**src/rtl/stall.sv**
```systemverilog
`default_nettype none
// ============================================================================
// Module   : stall
// Purpose  : Three-stage registered datapath, E = 5*A + B*C + 2304 (mod 2^16).
// Revision : 1.0 - initial release
// ============================================================================
module stall (
    input  logic        clk,
    input  logic        rst,
    input  logic [7:0]  A,
    input  logic [7:0]  B,
    input  logic [7:0]  C,
    output logic [15:0] s1,
    output logic [15:0] s2,
    output logic [15:0] s3,
    output logic [15:0] E
);

    localparam logic [15:0] c_OFFSET = 16'h0900;

    logic [15:0] w_a_x5;
    logic [15:0] w_bc;
    logic [15:0] w_sum;
    logic [15:0] w_res;

    logic [15:0] r_s1;
    logic [15:0] r_s2;
    logic [15:0] r_s3;
    logic [15:0] r_e;

    // 5*A as shift-add; the zero-extended operand keeps the sum from clipping.
    assign w_a_x5 = ({8'd0, A} << 2) + {8'd0, A};
    assign w_bc   = {8'd0, B} * {8'd0, C};
    assign w_sum  = r_s1 + r_s2;
    assign w_res  = r_s3 + c_OFFSET;

    always_ff @(posedge clk) begin
        if (!rst) begin
            r_s1 <= 16'd0;
            r_s2 <= 16'd0;
            r_s3 <= 16'd0;
            r_e  <= 16'd0;
        end else begin
            r_s1 <= w_a_x5;
            r_s2 <= w_bc;
            r_s3 <= w_sum;
            r_e  <= w_res;
        end
    end

    assign s1 = r_s1;
    assign s2 = r_s2;
    assign s3 = r_s3;
    assign E  = r_e;

endmodule
`default_nettype wire

```
**config.mk**
```make
export PLATFORM = ihp-sg13g2
export DESIGN_NAME = stall
export DESIGN_NICKNAME = d
export VERILOG_FILES = /design/src/rtl/stall.sv
export SDC_FILE = /design/constraint.sdc
export NUM_CORES = 1
export LEC_CHECK = 0
export ABC_CLOCK_PERIOD_IN_PS = 2700
export BUFFER_PORTS_ARGS = -buffer_cell sg13g2_buf_2
export CORE_MARGIN = 17
export CORE_UTILIZATION = 35
export DETAILED_ROUTE_END_ITERATION = 12
export PLACE_DENSITY_LB_ADDON = 0.08
export SYNTH_ARGS = -nofsm -noshare
export SYNTH_HDL_FRONTEND = slang
export SYNTH_SLANG_ARGS = --single-unit
export TNS_END_PERCENT = 5
```
**constraint.sdc**
```tcl
create_clock -name clk -period 2.7 [get_ports clk]
set_input_delay 0.27 -clock clk [delete_from_list [all_inputs] [get_ports clk]]
set_output_delay 0.27 -clock clk [all_outputs]
set_load 0.01 [all_outputs]
```
==> flow_metrics.tcl <==
set metrics [dict create \
    status "finished with violations" \
    violations "fanout limit" \
    remaining_drc_errors 0 \
    routedWlPerCell_um 19.5 \
    htree_num_levels 4 \
    hp-class "primary input to register" \
    muxShareOfSynthArea_pct 0.573 \
    synth.avg_cell_area_um2 13.3 \
    die-area_mm2 0.0395 \
    ys.flop_type "dfrbpq_1" \
    synth-compound-area-share_pct 14.2 \
    dieHeight_um 199 \
    drtIter0Drc 149 \
    finalSetupTns_ps 0 \
    ys_seq_elements 59 \
    cts-root-buf "buf_8" \
    worst_pin_slew_ps 257 \
    vias_per_cell 5.36 \
    drv_fanout 1 \
    internal_power_uw 2850 \
    fin_nets 917 \
    grt_max_degree 17 \
    finalWirelength_um 17400 \
    metal4_wirelength_um 200 \
    grt_pass1_vias 4838 \
    cts_inserted_buffers 17 \
    min_path_cells 2 \
    path_max_fanout 8 \
    wl_metal2_um 9240 \
    synthXorXnorAreaFrac_pct 19.7 \
    cp_data_arrival_time_ps 2600 \
    cts_tree "built" \
    dp_slack_ps -10.5 \
    rows 43 \
    grt_pass1_wl_um 28100 \
    clock-sinks 59 \
    power_frac_comb_pct 30.0 \
    p_leak_uw 1.00 \
    p_sw_share_pct 25.9 \
    grt.overflow.total 0 \
    io_pins 90 \
    syn_to_final_growth_pct 20.2 \
    setup_violations 0 \
    drive_above_1_share_pct 13.1 \
    synth_area_mm2 0.00951 \
    layoutNonFillerInstCount 894 \
    path_class "primary input to register" \
    seq_area_frac_synth_pct 30.4 \
    ant_nets 0 \
    power_uw 3840 \
    max_clock_freq_mhz 411 \
    drv_slew 0 \
    diodes 0 \
    nWellTaps 0 \
    drv_cap 0 \
    core_area_mm2 0.0267 \
    synthCells 716 \
    synth_area_leaders "dfrbpq_1 (30%), xnor2_1 (13%), nand2_1 (7.2%)" \
    vias 4796 \
    finalHoldViolCount 0 \
    yosys.area_share.simple_pct 27.7 \
    max-clock-path-buffers 2 \
    placed_cells 867 \
    yosysMostFrequentCell "nand2_1" \
    period_share_pct 90.2 \
    finClkSkew_ps 19.1 \
    synth_cell_types 36 \
    clk_latency_ps 300 \
    power_density_mw_per_mm2 336 \
    track_usage_pct 5.99 \
    worst_setup_path_start_kind "primary input" \
    ir_drop_mv 3.17 \
    synth.top_cell.area_share_pct 30.4 \
    setup_slack_ps 265 \
    r2r_cells 15 \
    cp.required_ps 2860 \
    wl_metal3_um 8000 \
    cts_resized 0 \
    slew_headroom_pct 89.7 \
    clkTransAtPathRegs_ps 30 \
    gp_congestion 0.489 \
    fin_crit_ps 2440 \
    port_buffers 84 \
    dp_hpwl_um 14400 \
    dr.pass1.iters 4 \
    die_w_um 199 \
    power_frac_clock_pct 31.4 \
    initial_core_util_pct 35.6 \
    p_seq_share_pct 38.6 \
    p_switching_uw 997 \
    antenna_found_initial 0 \
    synth_comb_area_leader "simple AND/OR/NAND/NOR gates" \
    netlist_top_cells_count "nand2_1 (94), xnor2_1 (88), nor2_1 (81)" \
    synth_top_area_cell "dfrbpq_1" \
    final_core_util_pct 42.8 \
    ys_warn_count 1 \
    end_kind "register" \
]
==> power by group through the flow <==
stage | combinational, uW | sequential (uW) | clock (uW)
3_3_place_gp | 1140 | 1490 | 0
5_1_grt | 1290 | 1500 | 1280
4_1_cts | 1160 | 1490 | 1230
6_report | 1150 | 1480 | 1210
3_5_place_dp | 1160 | 1500 | 0
2_1_floorplan | 846 | 1510 | 0
==> cell families after synthesis <==
kind of cell	after synthesis
buffers and inverters	75
other	2
AOI/OAI and AO/OA	132
muxes	3
and+or+nand+nor	316
xor gates and xnor gates	129
DFF	59
==> worst max-delay path: stages <==
cell	delay (ps)
buf_2	100
buf_2	140
a22oi_1	90
o21ai_1	150
xor2_1	180
nand3_1	130
buf_1	100
a21oi_1	120
or3_2	160
a221oi_1	90
nand3b_1	210
a221oi_1	190
o21ai_1	150
nand3_1	70
nand4_1	160
buf_1	120
xnor2_1	80
and2_1	90
==> layout make-up <==
| type | instances | area, um^2 |
|---|---|---|
| Fill cell | 1719 | 15300 |
| Timing Repair Buffer | 156 | 1320 |
| Clock inverter | 5 | 27.2 |
| Clock buffer | 17 | 749 |
| Tie cell | 64 | 464 |
| Multi-Input combinational cell | 580 | 5910 |
| Sequential cell | 59 | 2890 |
| Inverter | 13 | 70.8 |
==> cells in the final DEF, fill, tap and decap left out, types with 4 or more instances in the layout <==
cell / synthesis / layout
and3_1: 5 / 5
buf_1: 42 / 63
a21o_1: 14 / 14
o21ai_1: 64 / 64
a22oi_1: 14 / 14
tielo: 1 / 5
or2_1: 13 / 13
and2_1: 45 / 45
nor3_1: 10 / 10
nand3_1: 22 / 22
nor2b_1: 11 / 11
xor2_1: 41 / 41
tiehi: 1 / 59
a221oi_1: 12 / 12
nor2_1: 81 / 81
dfrbpq_1: 59 / 59
buf_16: 1 / 16
xnor2_1: 88 / 88
a21oi_1: 26 / 26
nand3b_1: 4 / 4
nand2b_1: 8 / 8
nand4_1: 12 / 12
inv_1: 13 / 18
nand2_1: 94 / 94
buf_2: 8 / 92
==> metrics by stage <==
stage	hold WS [ps]	area [um^2]
6_report	185	11400
3_3_place_gp	264	10600
4_1_cts	174	11400
2_1_floorplan	258	9960
5_1_grt	131	11400
3_5_place_dp	265	10600
==> worst paths after layout <==
kind              start      to  slack [ps]
hold / removal     A[0]   s1[0]         180
hold reg to reg   s3[3]    E[3]         270
setup / recovery   C[2]  s2[12]         260
setup reg to reg  s2[0]  s3[15]         380
==> sequential cells by signal, indices dropped and copies added (netlist names) <==
name / count
E: 16
s2: 16
s3: 16
s1: 11
==> per-layer routing <==
metal / share of wire, % / track usage (%) / vias up
Metal1: - / - / 2688
Metal4: 1.1 / 0 / 0
Metal5: 0 / 0 / -
Metal2: 53 / 14.5 / 2069
Metal3: 46 / 9.91 / 39
==> repair_timing <==
| item | CTS | global route |
|---|---|---|
| setup buffers | 0 | 5 |
| setup endpoints to repair | 0 | 2 |
| hold buffers | 0 | 0 |
| endpoints found under the hold margin | 0 | 0 |
Note: power is estimated with default switching activity, not from simulation.
